[config.mk]
export PLATFORM = asap7
export DESIGN_NAME = risc_imem_flat
export DESIGN_NICKNAME = d
export VERILOG_FILES = /design/src/rtl/risc_pkg.sv /design/src/rtl/risc_imem_if.sv /design/src/rtl/risc_imem_loader.sv /design/src/rtl/risc_imem.sv /design/src/flat_wrapper.sv
export SDC_FILE = /design/constraint.sdc
export NUM_CORES = 1
export LEC_CHECK = 0
export BUFFER_PORTS_ARGS = -buffer_cell BUFx2_ASAP7_75t_R
export CORE_MARGIN = 1
export CORE_UTILIZATION = 40
export CORNER = WC
export DETAILED_ROUTE_END_ITERATION = 8
export SLEW_MARGIN = 0
export SYNTH_ARGS = -nofsm -noshare
export SYNTH_HDL_FRONTEND = slang
export SYNTH_HIERARCHICAL = 1
export SYNTH_MINIMUM_KEEP_SIZE = 0
export SYNTH_SLANG_ARGS = --single-unit
[constraint.sdc]
# times in ps, capacitances in fF
create_clock -name clk -period 580 [get_ports clk]
set_clock_uncertainty 10 [all_clocks]
set_input_delay 29 -clock clk [delete_from_list [all_inputs] [get_ports clk]]
set_output_delay 29 -clock clk [all_outputs]
set_load 2 [all_outputs]
[src/rtl/risc_pkg.sv]
// Shared RISC constants: word/address widths, opcode field and encodings.
// Pure definitions; no timing or flow-control behaviour.
package risc_pkg;

    localparam int AW      = 5;
    localparam int IW      = 13;
    localparam int OPC_MSB = 12;
    localparam int OPC_LSB = 9;

    localparam logic [IW-1:0] NOP = 13'h0000;

    typedef enum logic [3:0] {
        OP_NOP = 4'd0,
        OP_ADD = 4'd1,
        OP_SUB = 4'd2,
        OP_AND = 4'd3,
        OP_OR  = 4'd4,
        OP_XOR = 4'd5,
        OP_NOT = 4'd6,
        OP_LDI = 4'd7,
        OP_LD  = 4'd8,
        OP_ST  = 4'd9,
        OP_JMP = 4'd10,
        OP_JZ  = 4'd11,
        OP_ROR = 4'd12,
        OP_ROL = 4'd13
    } opcode_t;

    typedef enum logic [1:0] {
        LD_IDLE = 2'd0,
        LD_LOAD = 2'd1,
        LD_DONE = 2'd2
    } ld_state_t;

    function automatic logic [3:0] opcode_of(input logic [IW-1:0] instr);
        return instr[OPC_MSB:OPC_LSB];
    endfunction

endpackage

[src/rtl/risc_imem_if.sv]
// Fetch + loader bundle between the instruction memory and its clients.
// Loader uses valid/ready; fetch is a plain combinational address/data pair.
interface risc_imem_if;
    import risc_pkg::*;

    logic [AW-1:0] pc;
    logic [IW-1:0] instruction;
    logic          ld_start;
    logic          ld_valid;
    logic [IW-1:0] ld_data;
    logic          ld_last;
    logic          ld_ready;
    logic          ld_done;
    logic          busy;
    logic [AW:0]   ld_count;

    modport slave (
        input  pc, ld_start, ld_valid, ld_data, ld_last,
        output instruction, ld_ready, ld_done, busy, ld_count
    );

    modport master (
        output pc, ld_start, ld_valid, ld_data, ld_last,
        input  instruction, ld_ready, ld_done, busy, ld_count
    );
endinterface

[src/rtl/risc_imem_loader.sv]
// Load sequencer: IDLE/LOAD/DONE FSM producing sequential write strobes from address 0.
// Ready only in LOAD; ld_valid low stalls indefinitely; terminates on ld_last or top address.
module risc_imem_loader #(
    parameter int AW    = 5,
    parameter int DEPTH = 32
) (
    input  logic          clk,
    input  logic          rst_n,
    input  logic          ld_start_i,
    input  logic          ld_valid_i,
    input  logic          ld_last_i,
    output logic          we_o,
    output logic [AW-1:0] waddr_o,
    output logic          busy_o,
    output logic          ld_ready_o,
    output logic          ld_done_o,
    output logic [AW:0]   ld_count_o
);
    import risc_pkg::*;

    ld_state_t     state_q, state_d;
    logic [AW-1:0] addr_q, addr_d;
    logic [AW:0]   count_q, count_d;

    always_ff @(posedge clk or negedge rst_n) begin
        if (!rst_n) begin
            state_q <= LD_IDLE;
            addr_q  <= '0;
            count_q <= '0;
        end else begin
            state_q <= state_d;
            addr_q  <= addr_d;
            count_q <= count_d;
        end
    end

    always_comb begin
        state_d    = state_q;
        addr_d     = addr_q;
        count_d    = count_q;
        we_o       = 1'b0;
        busy_o     = 1'b0;
        ld_ready_o = 1'b0;
        ld_done_o  = 1'b0;
        unique case (state_q)
            LD_IDLE: begin
                if (ld_start_i) begin
                    state_d = LD_LOAD;
                    addr_d  = '0;
                    count_d = '0;
                end
            end
            LD_LOAD: begin
                busy_o     = 1'b1;
                ld_ready_o = 1'b1;
                if (ld_valid_i) begin
                    we_o    = 1'b1;
                    addr_d  = addr_q + 1'b1;
                    count_d = count_q + 1'b1;
                    // The top word ends the load so the counter never wraps onto word 0.
                    if (ld_last_i || (addr_q == AW'(DEPTH - 1))) begin
                        state_d = LD_DONE;
                    end
                end
            end
            LD_DONE: begin
                ld_done_o = 1'b1;
                state_d   = LD_IDLE;
            end
            default: state_d = LD_IDLE;
        endcase
    end

    assign waddr_o    = addr_q;
    assign ld_count_o = count_q;

endmodule

[src/rtl/risc_imem.sv]
// Instruction memory: flop array with zero-latency fetch, written through the loader port.
// Fetch returns NOP while a load is in flight; loader backpressure comes from risc_imem_loader.
module risc_imem #(
    parameter int AW    = risc_pkg::AW,
    parameter int DEPTH = 32,
    parameter int IW    = risc_pkg::IW
) (
    input  logic        clk,
    input  logic        rst_n,
    risc_imem_if.slave  bus
);
    import risc_pkg::*;

    logic [IW-1:0] mem_q [DEPTH];
    logic          we;
    logic [AW-1:0] waddr;
    logic          busy;

    risc_imem_loader #(
        .AW    (AW),
        .DEPTH (DEPTH)
    ) u_loader (
        .clk        (clk),
        .rst_n      (rst_n),
        .ld_start_i (bus.ld_start),
        .ld_valid_i (bus.ld_valid),
        .ld_last_i  (bus.ld_last),
        .we_o       (we),
        .waddr_o    (waddr),
        .busy_o     (busy),
        .ld_ready_o (bus.ld_ready),
        .ld_done_o  (bus.ld_done),
        .ld_count_o (bus.ld_count)
    );

    always_ff @(posedge clk or negedge rst_n) begin
        if (!rst_n) begin
            for (int i = 0; i < DEPTH; i++) begin
                mem_q[i] <= NOP;
            end
        end else if (we) begin
            mem_q[waddr] <= bus.ld_data;
        end
    end

    // Masking during a load keeps the fetch unit from seeing a half-written program.
    assign bus.instruction = busy ? NOP : mem_q[bus.pc];
    assign bus.busy        = busy;

endmodule

[src/flat_wrapper.sv]
// flat-port wrapper written by rule: the top's interface ports become plain ports
module risc_imem_flat import risc_pkg::*;
#(
    parameter int AW    = risc_pkg::AW,
    parameter int DEPTH = 32,
    parameter int IW    = risc_pkg::IW
)
  (clk, rst_n, bus_pc, bus_ld_start, bus_ld_valid, bus_ld_data, bus_ld_last, bus_instruction, bus_ld_ready, bus_ld_done, bus_busy, bus_ld_count);
  risc_imem_if bus_i ();
  input  logic clk;
  input  logic rst_n;
  input wire logic [$bits(bus_i.pc)-1:0] bus_pc;
  input wire logic [$bits(bus_i.ld_start)-1:0] bus_ld_start;
  input wire logic [$bits(bus_i.ld_valid)-1:0] bus_ld_valid;
  input wire logic [$bits(bus_i.ld_data)-1:0] bus_ld_data;
  input wire logic [$bits(bus_i.ld_last)-1:0] bus_ld_last;
  output wire logic [$bits(bus_i.instruction)-1:0] bus_instruction;
  output wire logic [$bits(bus_i.ld_ready)-1:0] bus_ld_ready;
  output wire logic [$bits(bus_i.ld_done)-1:0] bus_ld_done;
  output wire logic [$bits(bus_i.busy)-1:0] bus_busy;
  output wire logic [$bits(bus_i.ld_count)-1:0] bus_ld_count;
  assign bus_i.pc = bus_pc;
  assign bus_i.ld_start = bus_ld_start;
  assign bus_i.ld_valid = bus_ld_valid;
  assign bus_i.ld_data = bus_ld_data;
  assign bus_i.ld_last = bus_ld_last;
  assign bus_instruction = bus_i.instruction;
  assign bus_ld_ready = bus_i.ld_ready;
  assign bus_ld_done = bus_i.ld_done;
  assign bus_busy = bus_i.busy;
  assign bus_ld_count = bus_i.ld_count;
  risc_imem #(.AW(AW), .DEPTH(DEPTH), .IW(IW)) u_core (.clk(clk), .rst_n(rst_n), .bus(bus_i));
endmodule
; ---- Yosys cells after proc, flatten, opt, wreduce, memory -nomap -nowiden
; Cells that the tools add are included.
[word_totals]
out_inout_bits = 22
latch_bits = 0
register_bits = 429
in_bits = 23
mem_bits_ro = 0
elab_cells = 75
ram_bits = 0
mem_count = 0
[op_classes]
n_lt_le_gt_ge = 3
mul = 0
div = 0
eq_ne = 6
bitwise = 2
n_reduce_logical = 6
n_addsub = 2
n_shift = 0
n_mux = 21
[op_table]
columns = operator, n
row1 = 416-bit bitwise mux, 1
row2 = 13-bit binary-select mux with 5-bit select, 1
row3 = 13-bit demux with 5-bit select, 1
row4 = 13-bit two-way mux, 4
row5 = 6-bit greater-or-equal comparator (second input constant), 2
row6 = 6-bit two-way mux, 2
row7 = 5-bit inverter with 6-bit output, 2
row8 = 6-bit one-hot mux with 2 select lines, 1
row9 = 5-bit two-way mux, 2
row10 = 5-bit one-hot mux with 2 select lines, 1
row11 = 6-bit by 1-bit adder with 6-bit output (second input constant), 1
row12 = 6-bit by 1-bit < comparator with 1-bit output (second input constant), 1
row13 = 2-bit two-way mux, 3
row14 = 2-bit != test (second input constant), 3
row15 = 3-bit AND reduction, 2
row16 = 5-bit by 1-bit adder with 5-bit output (second input constant), 1
row17 = 5-bit == test (second input constant), 1
row18 = 1-bit two-way mux, 4
row19 = 2-bit one-hot mux with 2 select lines, 1
row20 = 2-bit by 1-bit == test with 1-bit output (second input constant), 1
row21 = 2-bit == test (second input constant), 1
row22 = 2-bit zero test, 1
row23 = 2-bit nonzero test, 1
row24 = 1-bit logical AND, 1
row25 = 1-bit logical OR, 1

; ---- Depth between registers and ports, before layout
; Gate-level depths: netlist of run 1.
[depth]
word_depth = 6
mapped_depth = 13

; ---- Modules after synthesis
; Netlist of run 1, hierarchy kept.
[modules_own_cells]
columns = module, seq_area_each_um2, area_each_um2, cells_each, n_inst
row1 = risc_imem, 157.697, 322.685, 2265, 1
row2 = risc_imem_loader, 4.928, 11.416, 88, 1

; ---- Worst setup path before layout of run 1
; No wires, ideal clock.
[synth_timing]
path_type = reg2reg
from = reg u_core.u_loader.state_q[1]
to = reg u_core/mem_q[174] in the netlist's numbering
slack_ps = -18.4
t_arrival_ps = 554.3
path_stages_with_launch = 14
period_less_slack_ps = 598.4
setup_ps = 34.1
path_cell_list = DFFASRHQNx1 -> INVx1 -> OR3x1 -> BUFx2 -> INVx1 -> BUFx3 -> INVx1 -> OR3x1 -> BUFx3 -> OR2x2 -> BUFx3 -> BUFx3 -> NAND2x1 -> OA21x2
[synth_between]
elab_chain_cells = 2
[synth_lines]
columns = item, line
row1 = from (decl), risc_imem_loader.sv:21  ; ld_state_t state_q, state_d;
row2 = from (signal assigned), risc_imem_loader.sv:31  ; state_q <= state_d;
row3 = 2-bit by 1-bit == test with 1-bit output, risc_imem_loader.sv:45  ; unique case (state_q)
row4 = 1-bit two-way mux, risc_imem_loader.sv:45
row5 = net u_core.we, risc_imem.sv:15  ; logic we;
row6 = "to (signal, indexed assignment)", risc_imem.sv:42  ; mem_q[waddr] <= bus.ld_data;
row7 = to (decl), risc_imem.sv:14  ; logic [IW-1:0] mem_q [DEPTH];
; The timed path passes the listed nets, and every way through them passes these cells.
; A chain may end at the register's enable or synchronous reset.

; ---- Worst setup path in the final report of run 1
[layout_timing]
from = reg u_core.u_loader.state_q[0]
to = reg u_core/mem_q[137] in the netlist's numbering
; The elaborated chain is that of the path after synthesis.

==> results of run 1 <==
## through the flow
stage | instance area, µm² | instances | worst slack [ps] | total power, mW
after detailed placement | 353 | 2951 | 5.86 | 1.55
after global routing | 366 | 3038 | 1.07 | 2.13
after CTS | 366 | 3036 | 2.32 | 2.06
after floorplan | 353 | 2780 | 2.41 | 1.46
final | 366 | 3038 | 12.3 | 2.07
after global placement | 353 | 2951 | 10.6 | 1.54
## layout make-up
cell class                 count  area (µm²)  share of cell area (%)
clock buffer                  35        9.13                    2.49
clock inverter                10        1.39                   0.378
inverter                     183        8.19                    2.24
multi-input combinational   1515         145                    39.4
sequential                   429         163                    44.4
tap                          266        7.76                    2.12
tie                          429        18.8                    5.12
timing repair buffer         171        14.1                    3.84
## sequential cells by signal, summed over array words and instances, names as in the netlist
register	count
u_core/u_loader/waddr_o	5
u_core/u_loader/ld_count_o	6
u_core/mem_q	416
u_core/u_loader/state_q	2
## placed cells by master, fill, tap and decap left out, types with 85 or more instances in the layout
cell / instances
AND3x1_ASAP7_75t_R: 85
AO21x1_ASAP7_75t_R: 282
BUFx2_ASAP7_75t_R: 138
DFFASRHQNx1_ASAP7_75t_R: 429
INVx1_ASAP7_75t_R: 176
NAND2x1_ASAP7_75t_R: 343
NOR2x1_ASAP7_75t_R: 188
OA211x2_ASAP7_75t_R: 152
OA21x2_ASAP7_75t_R: 232
TIEHIx1_ASAP7_75t_R: 429
## worst max path at each step
stage                                          start            endpoint  slack, ps  cells past startpoint
final                     u_core/u_loader/state_q[0]   u_core/mem_q[137]         12                      7
after global routing               u_core/mem_q[299]  bus_instruction[0]          1                      6
after CTS                 u_core/u_loader/state_q[0]    u_core/mem_q[82]          2                      7
after detailed placement  u_core/u_loader/state_q[1]    u_core/mem_q[82]          6                      8
after global placement    u_core/u_loader/state_q[1]    u_core/mem_q[88]         11                      8
after floorplan           u_core/u_loader/state_q[1]   u_core/mem_q[174]          2                     13
## worst reg2reg max path: cells and delay by family, from the launching register on
family / cells / stage delay (ps)
compound gates: 1 / 26
buf+inv: 3 / 184
flops: 1 / 104
simple gates: 3 / 205
## where the power goes
| group | leakage [nW] | switching [mW] | total [mW] | internal, mW |
|---|---|---|---|---|
| clock | 211 | 0.252 | 0.519 | 0.267 |
| combinational | 2160 | 0.279 | 0.597 | 0.316 |
| sequential | 1120 | 0.118 | 0.950 | 0.831 |
| total | 3490 | 0.649 | 2.07 | 1.41 |
## per-layer routing
layer	share of wire (%)	track usage, %	vias up
M6	0	0	0
M7	0	0	-
M1	-	-	8222
M2	39	24.9	13600
M3	50	21.0	1504
M4	9.7	1.83	94
M5	1.4	1.18	0
## logic make-up (layout without fill, tap and decap cells)
| family | count (synthesis) | count (layout) |
|---|---|---|
| AND/OR/NAND/NOR | 772 | 772 |
| AO/OA/AOI/OAI | 742 | 742 |
| flip-flops | 429 | 429 |
| buffers and inverters | 407 | 399 |
| other | 2 | 429 |
| XOR/XNOR | 1 | 1 |
## timing repair
item | 4_1_cts | 5_1_grt
setup buffers | 0 | 2
resized for setup | 7 | 7
hold buffers | 40 | 0
setup endpoints to repair | 26 | 50
pin swaps | 0 | 3
endpoints found under the hold margin | 472 | 0
## cell usage after synthesis, types with 42 or more instances
| library cell | instances | share of area (%) |
|---|---|---|
| OA211x2_ASAP7_75t_R | 152 | 5.3 |
| BUFx3_ASAP7_75t_R | 46 | 1.2 |
| OA21x2_ASAP7_75t_R | 232 | 7.1 |
| AND3x1_ASAP7_75t_R | 85 | 2.2 |
| NAND2x1_ASAP7_75t_R | 345 | 9.0 |
| NOR2x1_ASAP7_75t_R | 188 | 4.9 |
| OAI21x1_ASAP7_75t_R | 42 | 1.5 |
| OR3x1_ASAP7_75t_R | 67 | 1.8 |
| BUFx2_ASAP7_75t_R | 155 | 3.4 |
| AO21x1_ASAP7_75t_R | 282 | 7.4 |
| INVx1_ASAP7_75t_R | 180 | 2.4 |
| OR2x2_ASAP7_75t_R | 44 | 1.2 |
| DFFASRHQNx1_ASAP7_75t_R | 429 | 49 |
==> impl_metrics.ini, run 1 <==
[timing]
maxClockFrequency_ghz = 1.76
hold_viol = 0
timing_max_transition_violations_final = 0
layout_min_cycle_time_ps = 568
grt_setup_unrepaired = false
finalSetupViolCount = 0
timing.final.crit_share_pct = 97.9
worst_slew_pin_slew_ps = 262
slew_headroom_pct = 18.0
holdWs_ps = 6.57
setup_total_negative_slack_ps = 0

[global_routing]
grt.total_usage_pct = 10.0
grt.overflow.total = 0
largest_net_degree_at_the_start_of_global_routing = 85
global_route_wire_length_before_repair_mm = 12.2
first_global_vias = 20400

[worst_setup_path]
start_kind = flip-flop
r2r_start = u_core/u_loader/state_q[0]
worstPathMaxFanout = 41
slowest_stage = DFFASRHQNx1_ASAP7_75t_R
worst_setup_path_end_kind = flip-flop
crit_required_ps = 675
cpPeakStageDelay_ps = 104
worst_path_most_repeated_cell = AND3x1_ASAP7_75t_R
critical_path.cell_chain = OR3x1, INVx1, BUFx2, AND3x1, BUFx4, AND3x1, AO21x1
r2r_cells = 7
cpLargestDelayFamily = simple AND/OR/NAND/NOR gates
worstPathArrival_ps = 662
capture_point_of_the_worst_reg_to_reg_path = u_core/mem_q[137]
setup.reg_to_reg.worst_slack_ps = 12
critical_path_class = flip-flop to flip-flop
timing.critical_path.buf_inv = 3

[synth]
post_synthesis_instance_area_um2 = 334
postSynth.topFlopCell = DFFASRHQNx1_ASAP7_75t_R
synth.yosys.seq_area_share_pct = 48.7
synth_adder_area_share_pct = 0
yosysWarnings = 34
yosys_register_bits = 429
synth_comb_area_leader = compound AO/OA/AOI/OAI gates
post_syn_area_per_cell_um2 = 0.142
post_synth_xor_area_fraction_pct = 0.0480
post_synth_num_cell_types = 32
async_flop_share_pct = 100
netlist_instances = 2353
synth_compound_gate_area_share_pct = 22.8
post_synth_and_or_nand_nor_area_fraction_pct = 20.4

[route]
postRouteAntennaNets = 0
wl_m3_mm = 4.13
detail_route.vias_per_cell = 7.71
drt_pass1_iterations = 4
route.detailed.wl_per_inst_um = 2.70
vias = 23400
m4RoutedLength_um = 796
drt-initial-drc-count = 560
drt_wl_total_mm = 8.20
drc = 0
m2Wirelength_mm = 3.16

[final_layout]
net_count_of_the_finished_layout = 2778
utilization_pct = 44.4
diodes = 0
synthToLayoutAreaGrowth_pct = 9.70
ratio_of_cells_with_drive_above_1_in_the_final_layout_pct = 25.2
num-fill-cells = 4066

[clock_network]
cts_buffers = 26
cts.sinks = 429
worst_skew_pair.late_latency_ps = 144
clk_root_buffer_cell = BUFx8_ASAP7_75t_R
cts-htree-levels = 1
clk_pin_slew_ps = 27
clockBufferDepth = 3
cts_tree = built

[die]
ios = 45
floorplan.die.width_um = 30.9
floorplan.die_area_um2 = 955
coreArea_um2 = 825
fp.dieH_um = 30.9
start_util_pct = 40.5
fp-row-count = 106

[placement]
port-buffer-count = 44
detailed_place_hpwl_mm = 5.33
gpl.final_weighted_congestion = 0.587

[worst_hold_path]
hold_path_class = input pin to flip-flop
hold-path-cell-count = 5
min_from = bus_ld_start
hold_end = u_core/u_loader/state_q[0]

[run_status]
outcome = completed

[flow_run]
maxCapViolations = 0

[pwr]
irDropWorstVdd_mv = 2.83
leakagePower_nw = 3490
power.density_cell_area_mw_per_mm2 = 5640
(Power assumes the default switching activity.)
==> run 2: changes to the inputs <==
--- a/config.mk
+++ b/config.mk
@@ -10,6 +10,7 @@
 export CORE_UTILIZATION = 40
 export CORNER = WC
 export DETAILED_ROUTE_END_ITERATION = 8
+export RECOVER_POWER = 100
 export SLEW_MARGIN = 0
 export SYNTH_ARGS = -nofsm -noshare
 export SYNTH_HDL_FRONTEND = slang
==> impl_metrics.ini, run 2 (synthesis results as in run 1) <==
[timing]
setup_total_negative_slack_ps = 0
maxClockFrequency_ghz = 1.76
layout_min_cycle_time_ps = 568
final_worst_setup_slack_ps = 12.1
hold_viol = 0
grt_setup_unrepaired = false
timing.final.crit_share_pct = 97.9
finalSetupViolCount = 0
worst_slew_pin_slew_ps = 587
timing_max_transition_violations_final = 339
slew_headroom_pct = -83.6

[pwr]
power.density_cell_area_mw_per_mm2 = 5640
irDropWorstVdd_mv = 2.83
leakagePower_nw = 3460

[clock_network]
clk_pin_slew_ps = 27
cts.sinks = 429
clockBufferDepth = 3
cts_tree = built
cts_buffers = 26
clk_root_buffer_cell = BUFx8_ASAP7_75t_R
cts-htree-levels = 1
worst_skew_pair.late_latency_ps = 143

[worst_setup_path]
critical_path.cell_chain = INVx2, OR3x1, INVx1, BUFx2, AND3x1, BUFx6f, NAND2x1, AO21x1
setup.reg_to_reg.worst_slack_ps = 12
critical_path_class = flip-flop to flip-flop
worstPathArrival_ps = 684
cpLargestDelayFamily = simple AND/OR/NAND/NOR gates
capture_point_of_the_worst_reg_to_reg_path = u_core/mem_q[145]
slowest_stage = AND3x1_ASAP7_75t_R
r2r_cells = 8
critical_path_cell_count = 8
crit_required_ps = 696
timing.critical_path.buf_inv = 4
worst_setup_path_end_kind = flip-flop
worstPathMaxFanout = 28
start_kind = flip-flop
cpPeakStageDelay_ps = 95
r2r_start = u_core/u_loader/state_q[1]

[placement]
gpl.final_weighted_congestion = 0.587
detailed_place_hpwl_mm = 5.33
post-place-ws_ps = 5.86
port-buffer-count = 44

[route]
drc = 0
drt-initial-drc-count = 602
postRouteAntennaNets = 0
drt_pass1_iterations = 6
detail_route.vias_per_cell = 7.71
drt_wl_total_mm = 8.21
route.detailed.wl_per_inst_um = 2.70
vias = 23400

[worst_hold_path]
hold-path-cell-count = 5
hold_path_class = input pin to flip-flop
min_from = bus_ld_start
hold_end = u_core/u_loader/state_q[0]

[final_layout]
largest_reg_flops = 416
layout_common_cells = DFFASRHQNx1_ASAP7_75t_R, TIEHIx1_ASAP7_75t_R, NAND2x1_ASAP7_75t_R
registers.top_by_ff_count = u_core/mem_q
utilization_pct = 44.3
ratio_of_cells_with_drive_above_1_in_the_final_layout_pct = 25.2
diodes = 0
net_count_of_the_finished_layout = 2778
synthToLayoutAreaGrowth_pct = 9.48

[global_routing]
grt.total_usage_pct = 10.0
largest_net_degree_at_the_start_of_global_routing = 85
grt.overflow.total = 0
first_global_vias = 20400
global_route_wire_length_before_repair_mm = 12.2

[die]
fp-row-count = 106
start_util_pct = 40.5
fp.dieH_um = 30.9
coreArea_um2 = 825
ios = 45
floorplan.die.width_um = 30.9
floorplan.die_area_um2 = 955

[run_status]
violated_checks = max-slew violations
outcome = finished with violations

[flow_run]
maxCapViolations = 0
==> run 2: changes by cell type in the layout (fill, tap and decap cells not counted) <==
cell                change
BUFx8_ASAP7_75t_R       -1
BUFx6f_ASAP7_75t_R      -4
BUFx2_ASAP7_75t_R      +16
BUFx5_ASAP7_75t_R       -5
INVx6_ASAP7_75t_R       -1
INVx4_ASAP7_75t_R       +1
BUFx3_ASAP7_75t_R       -6
==> run 2: metal layers <==
metal | share of wire, % | wire length, µm | GRT usage, % | vias to the layer above
M1 | - | - | - | 8222
M2 | 38 | 3140 | 24.9 | 13600
M3 | 50 | 4140 | 21.0 | 1459
M4 | 9.8 | 808 | 1.83 | 96
M5 | 1.4 | 119 | 1.18 | 0
M6 | 0 | 0 | 0 | 0
M7 | 0 | 0 | 0 | -
==> run 2: stage by stage <==
stage	power [mW]	std cells	instance area (µm²)	hold slack, ps
5_1_grt	2.13	3038	366	1.16
3_3_place_gp	1.54	2951	353	40.8
3_5_place_dp	1.55	2951	353	40.7
6_report	2.06	3038	366	7.13
4_1_cts	2.06	3036	366	0.343
2_1_floorplan	1.46	2780	353	-9.25
==> run 2: report_power, final <==
part / switching (mW) / internal, mW / leakage (nW)
logic: 0.278 / 0.314 / 2130
registers: 0.118 / 0.832 / 1120
clock network: 0.252 / 0.267 / 211
==> run 2: worst max path at each step <==
| stage | from | endpoint |
|---|---|---|
| floorplan | u_core/u_loader/state_q[1] | u_core/mem_q[174] |
| global placement | u_core/u_loader/state_q[1] | u_core/mem_q[88] |
| detailed placement | u_core/u_loader/state_q[1] | u_core/mem_q[82] |
| CTS | u_core/u_loader/state_q[0] | u_core/mem_q[82] |
| global route | u_core/u_loader/state_q[0] | bus_instruction[11] |
| finish | u_core/u_loader/state_q[1] | u_core/mem_q[145] |
==> run 2: area by class of cell <==
type | instances | area [µm²]
clock inverters | 10 | 1.39
flip-flops and latches | 429 | 163
inverters | 183 | 8.16
repair buffers | 171 | 13.4
well taps | 266 | 7.76
fillers | 4083 | 460
tie cells | 429 | 18.8
clock buffers | 35 | 9.13
multi-input cells | 1515 | 145
==> run 2: worst register-to-register path: stages (launching register included) <==
cell and delay (ps):
DFFASRHQNx1_ASAP7_75t_R 94, INVx2_ASAP7_75t_R 18, OR3x1_ASAP7_75t_R 51, INVx1_ASAP7_75t_R 32
BUFx2_ASAP7_75t_R 49, AND3x1_ASAP7_75t_R 96, BUFx6f_ASAP7_75t_R 73, NAND2x1_ASAP7_75t_R 72
AO21x1_ASAP7_75t_R 57
==> run 2: timing repair <==
| item | in CTS | in global routing |
|---|---|---|
| resized for setup | 7 | 7 |
| setup buffers | 0 | 2 |
| pin swaps | 0 | 3 |
| hold buffers | 40 | 0 |
| setup endpoints to repair | 26 | 50 |
| endpoints found under the hold margin | 472 | 0 |
==> run 3: changes to the inputs <==
--- a/config.mk
+++ b/config.mk
@@ -10,7 +10,9 @@
 export CORE_UTILIZATION = 40
 export CORNER = WC
 export DETAILED_ROUTE_END_ITERATION = 8
+export PLACE_DENSITY = 0.59
 export RECOVER_POWER = 100
+export SKIP_LAST_GASP = 1
 export SLEW_MARGIN = 0
 export SYNTH_ARGS = -nofsm -noshare
 export SYNTH_HDL_FRONTEND = slang
==> impl_metrics.ini, run 3 (synthesis results as in run 1) <==
[global_routing]
global_route_wire_length_before_repair_mm = 12.4
first_global_vias = 20500
grt.total_usage_pct = 10.3
grt.overflow.total = 0
largest_net_degree_at_the_start_of_global_routing = 71

[placement]
port-buffer-count = 44
gpl.final_weighted_congestion = 0.585
post-place-cells = 2960
detailed_place_hpwl_mm = 5.46

[worst_hold_path]
hold_path_class = input pin to flip-flop

[pwr]
power_spent_charging_and_discharging_nets_mw = 0.648
irDropWorstVdd_mv = 2.66
power.switching_fraction_pct = 31.1
clockPowerShare_pct = 25.7
power.share.sequential_pct = 45.5
combinational_share_of_power_pct = 28.9
leakagePower_nw = 3510
power.density_cell_area_mw_per_mm2 = 5670
intPower_mw = 1.44

[clock_network]
cts.sinks = 429
clk_root_buffer_cell = BUFx8_ASAP7_75t_R
worst_skew_pair.late_latency_ps = 143
cts_buffers = 27
cts_tree = built
cts-htree-levels = 1
clockBufferDepth = 3
clk_pin_slew_ps = 23

[run_status]
violated_checks = max-slew violations
outcome = finished with violations

[final_layout]
final_instance_count_excl_fillers = 3056
synthToLayoutAreaGrowth_pct = 10.1
largest_reg_flops = 416
net_count_of_the_finished_layout = 2795
diodes = 0
ratio_of_cells_with_drive_above_1_in_the_final_layout_pct = 25.6
registers.top_by_ff_count = u_core/mem_q
layout_common_cells = DFFASRHQNx1_ASAP7_75t_R, TIEHIx1_ASAP7_75t_R, NAND2x1_ASAP7_75t_R
num-fill-cells = 4142

[die]
floorplan.die_area_um2 = 955
coreArea_um2 = 825
ios = 45
fp-row-count = 106
floorplan.die.width_um = 30.9
fp.dieH_um = 30.9
start_util_pct = 40.5

[timing]
finalSetupViolCount = 0
layout_min_cycle_time_ps = 566
hold_viol = 0
timing.final.crit_share_pct = 97.6
grt_setup_unrepaired = false
timing_max_transition_violations_final = 289
slew_headroom_pct = -57.3
setup_total_negative_slack_ps = 0
maxClockFrequency_ghz = 1.77
worst_slew_pin_slew_ps = 503

[worst_setup_path]
critical_path.cell_chain = INVx1, INVx1, AND3x1, AND4x1, BUFx2, NOR2x1, AO21x1
start_kind = flip-flop
worst_setup_path_end_kind = flip-flop
timing.critical_path.buf_inv = 3
worstPathArrival_ps = 678
crit_required_ps = 692
cpLargestDelayFamily = buffers and inverters
slowest_stage = BUFx2_ASAP7_75t_R
worst_path_most_repeated_cell = INVx1_ASAP7_75t_R
worstPathMaxFanout = 26
cpPeakStageDelay_ps = 101
critical_path_class = flip-flop to flip-flop

[route]
drt_pass1_iterations = 4
drc = 0
drt-initial-drc-count = 713
detail_route.vias_per_cell = 7.76
m4RoutedLength_um = 820
drt_wl_total_mm = 8.39
vias = 23700
m2Wirelength_mm = 3.30
route.detailed.wl_per_inst_um = 2.75
postRouteAntennaNets = 0
wl_m3_mm = 4.15

[flow_run]
maxCapViolations = 0
==> run 3: cell types whose count changed in the layout (fill, tap and decap cells not counted), moves of 2 or more <==
cell and change:
BUFx8_ASAP7_75t_R +3, INVx4_ASAP7_75t_R +2, NAND2x2_ASAP7_75t_R -2, BUFx3_ASAP7_75t_R +6, INVx3_ASAP7_75t_R -2, BUFx6f_ASAP7_75t_R +9, NAND2x1_ASAP7_75t_R +2
==> run 3: worst min-delay path: stages <==
cell and delay (ps):
BUFx2_ASAP7_75t_R 23, BUFx2_ASAP7_75t_R 27, BUFx2_ASAP7_75t_R 46, AND3x1_ASAP7_75t_R 32, AO21x1_ASAP7_75t_R 26
==> run 3: power by group through the flow <==
stage / sequential (mW) / combinational [mW] / clock, mW
2_1_floorplan: 0.947 / 0.513 / 0
3_5_place_dp: 0.960 / 0.590 / 0
4_1_cts: 0.948 / 0.599 / 0.539
5_1_grt: 0.959 / 0.631 / 0.560
6_report: 0.949 / 0.602 / 0.535
3_3_place_gp: 0.958 / 0.585 / 0
==> run 3: final timing paths <==
kind	startpoint	to	slack (ps)	cells past startpoint
min in group asynchronous	rst_n	u_core/mem_q[236]	47	5
worst max register to register	u_core/u_loader/waddr_o[4]	u_core/mem_q[215]	14	7
worst max-delay path	u_core/u_loader/waddr_o[4]	u_core/mem_q[215]	14	7
worst min-delay path	bus_ld_data[4]	u_core/mem_q[147]	7	5
max in group asynchronous	rst_n	u_core/mem_q[138]	286	5
worst min register to register	u_core/mem_q[353]	u_core/mem_q[353]	75	1
==> run 3: stage by stage <==
step | hold slack, ps | util, % | instance area [µm²] | total power, mW | setup slack [ps]
after CTS | 1.26 | 44.6 | 368 | 2.09 | 6.02
final | 7.14 | 44.6 | 368 | 2.09 | 14.0
after global routing | 2.95 | 44.6 | 368 | 2.15 | 1.94
after floorplan | -9.25 | - | 353 | 1.46 | 2.41
after global placement | 56.1 | 42.9 | 354 | 1.54 | 49.5
after detailed placement | 58.0 | 42.9 | 354 | 1.55 | 43.6
==> run 3: repair_timing <==
item                                    CTS  global route
setup buffers                             0             4
hold buffers                             44             1
endpoints found under the setup margin   13            13
hold endpoints to repair                282             2
gates cloned                              0             0
==> run 3: layout make-up <==
cell class | count | area [µm²] | share of cell area (%)
clock buffer | 39 | 9.97 | 2.71
clock inverter | 8 | 0.919 | 0.250
inverter | 183 | 8.15 | 2.22
multi-input combinational | 1515 | 144 | 39.3
sequential | 429 | 163 | 44.2
tap | 266 | 7.76 | 2.11
tie | 429 | 18.8 | 5.10
timing repair buffer | 187 | 15.3 | 4.16
==> run 3: routing by layer <==
metal	vias up	share of wire [%]	track usage (%)
M3	1439	49	21.0
M2	13900	39	26.0
M4	97	9.8	2.20
M6	0	0.18	0
M1	8257	-	-
M5	10	1.3	0.945
M7	-	0	0
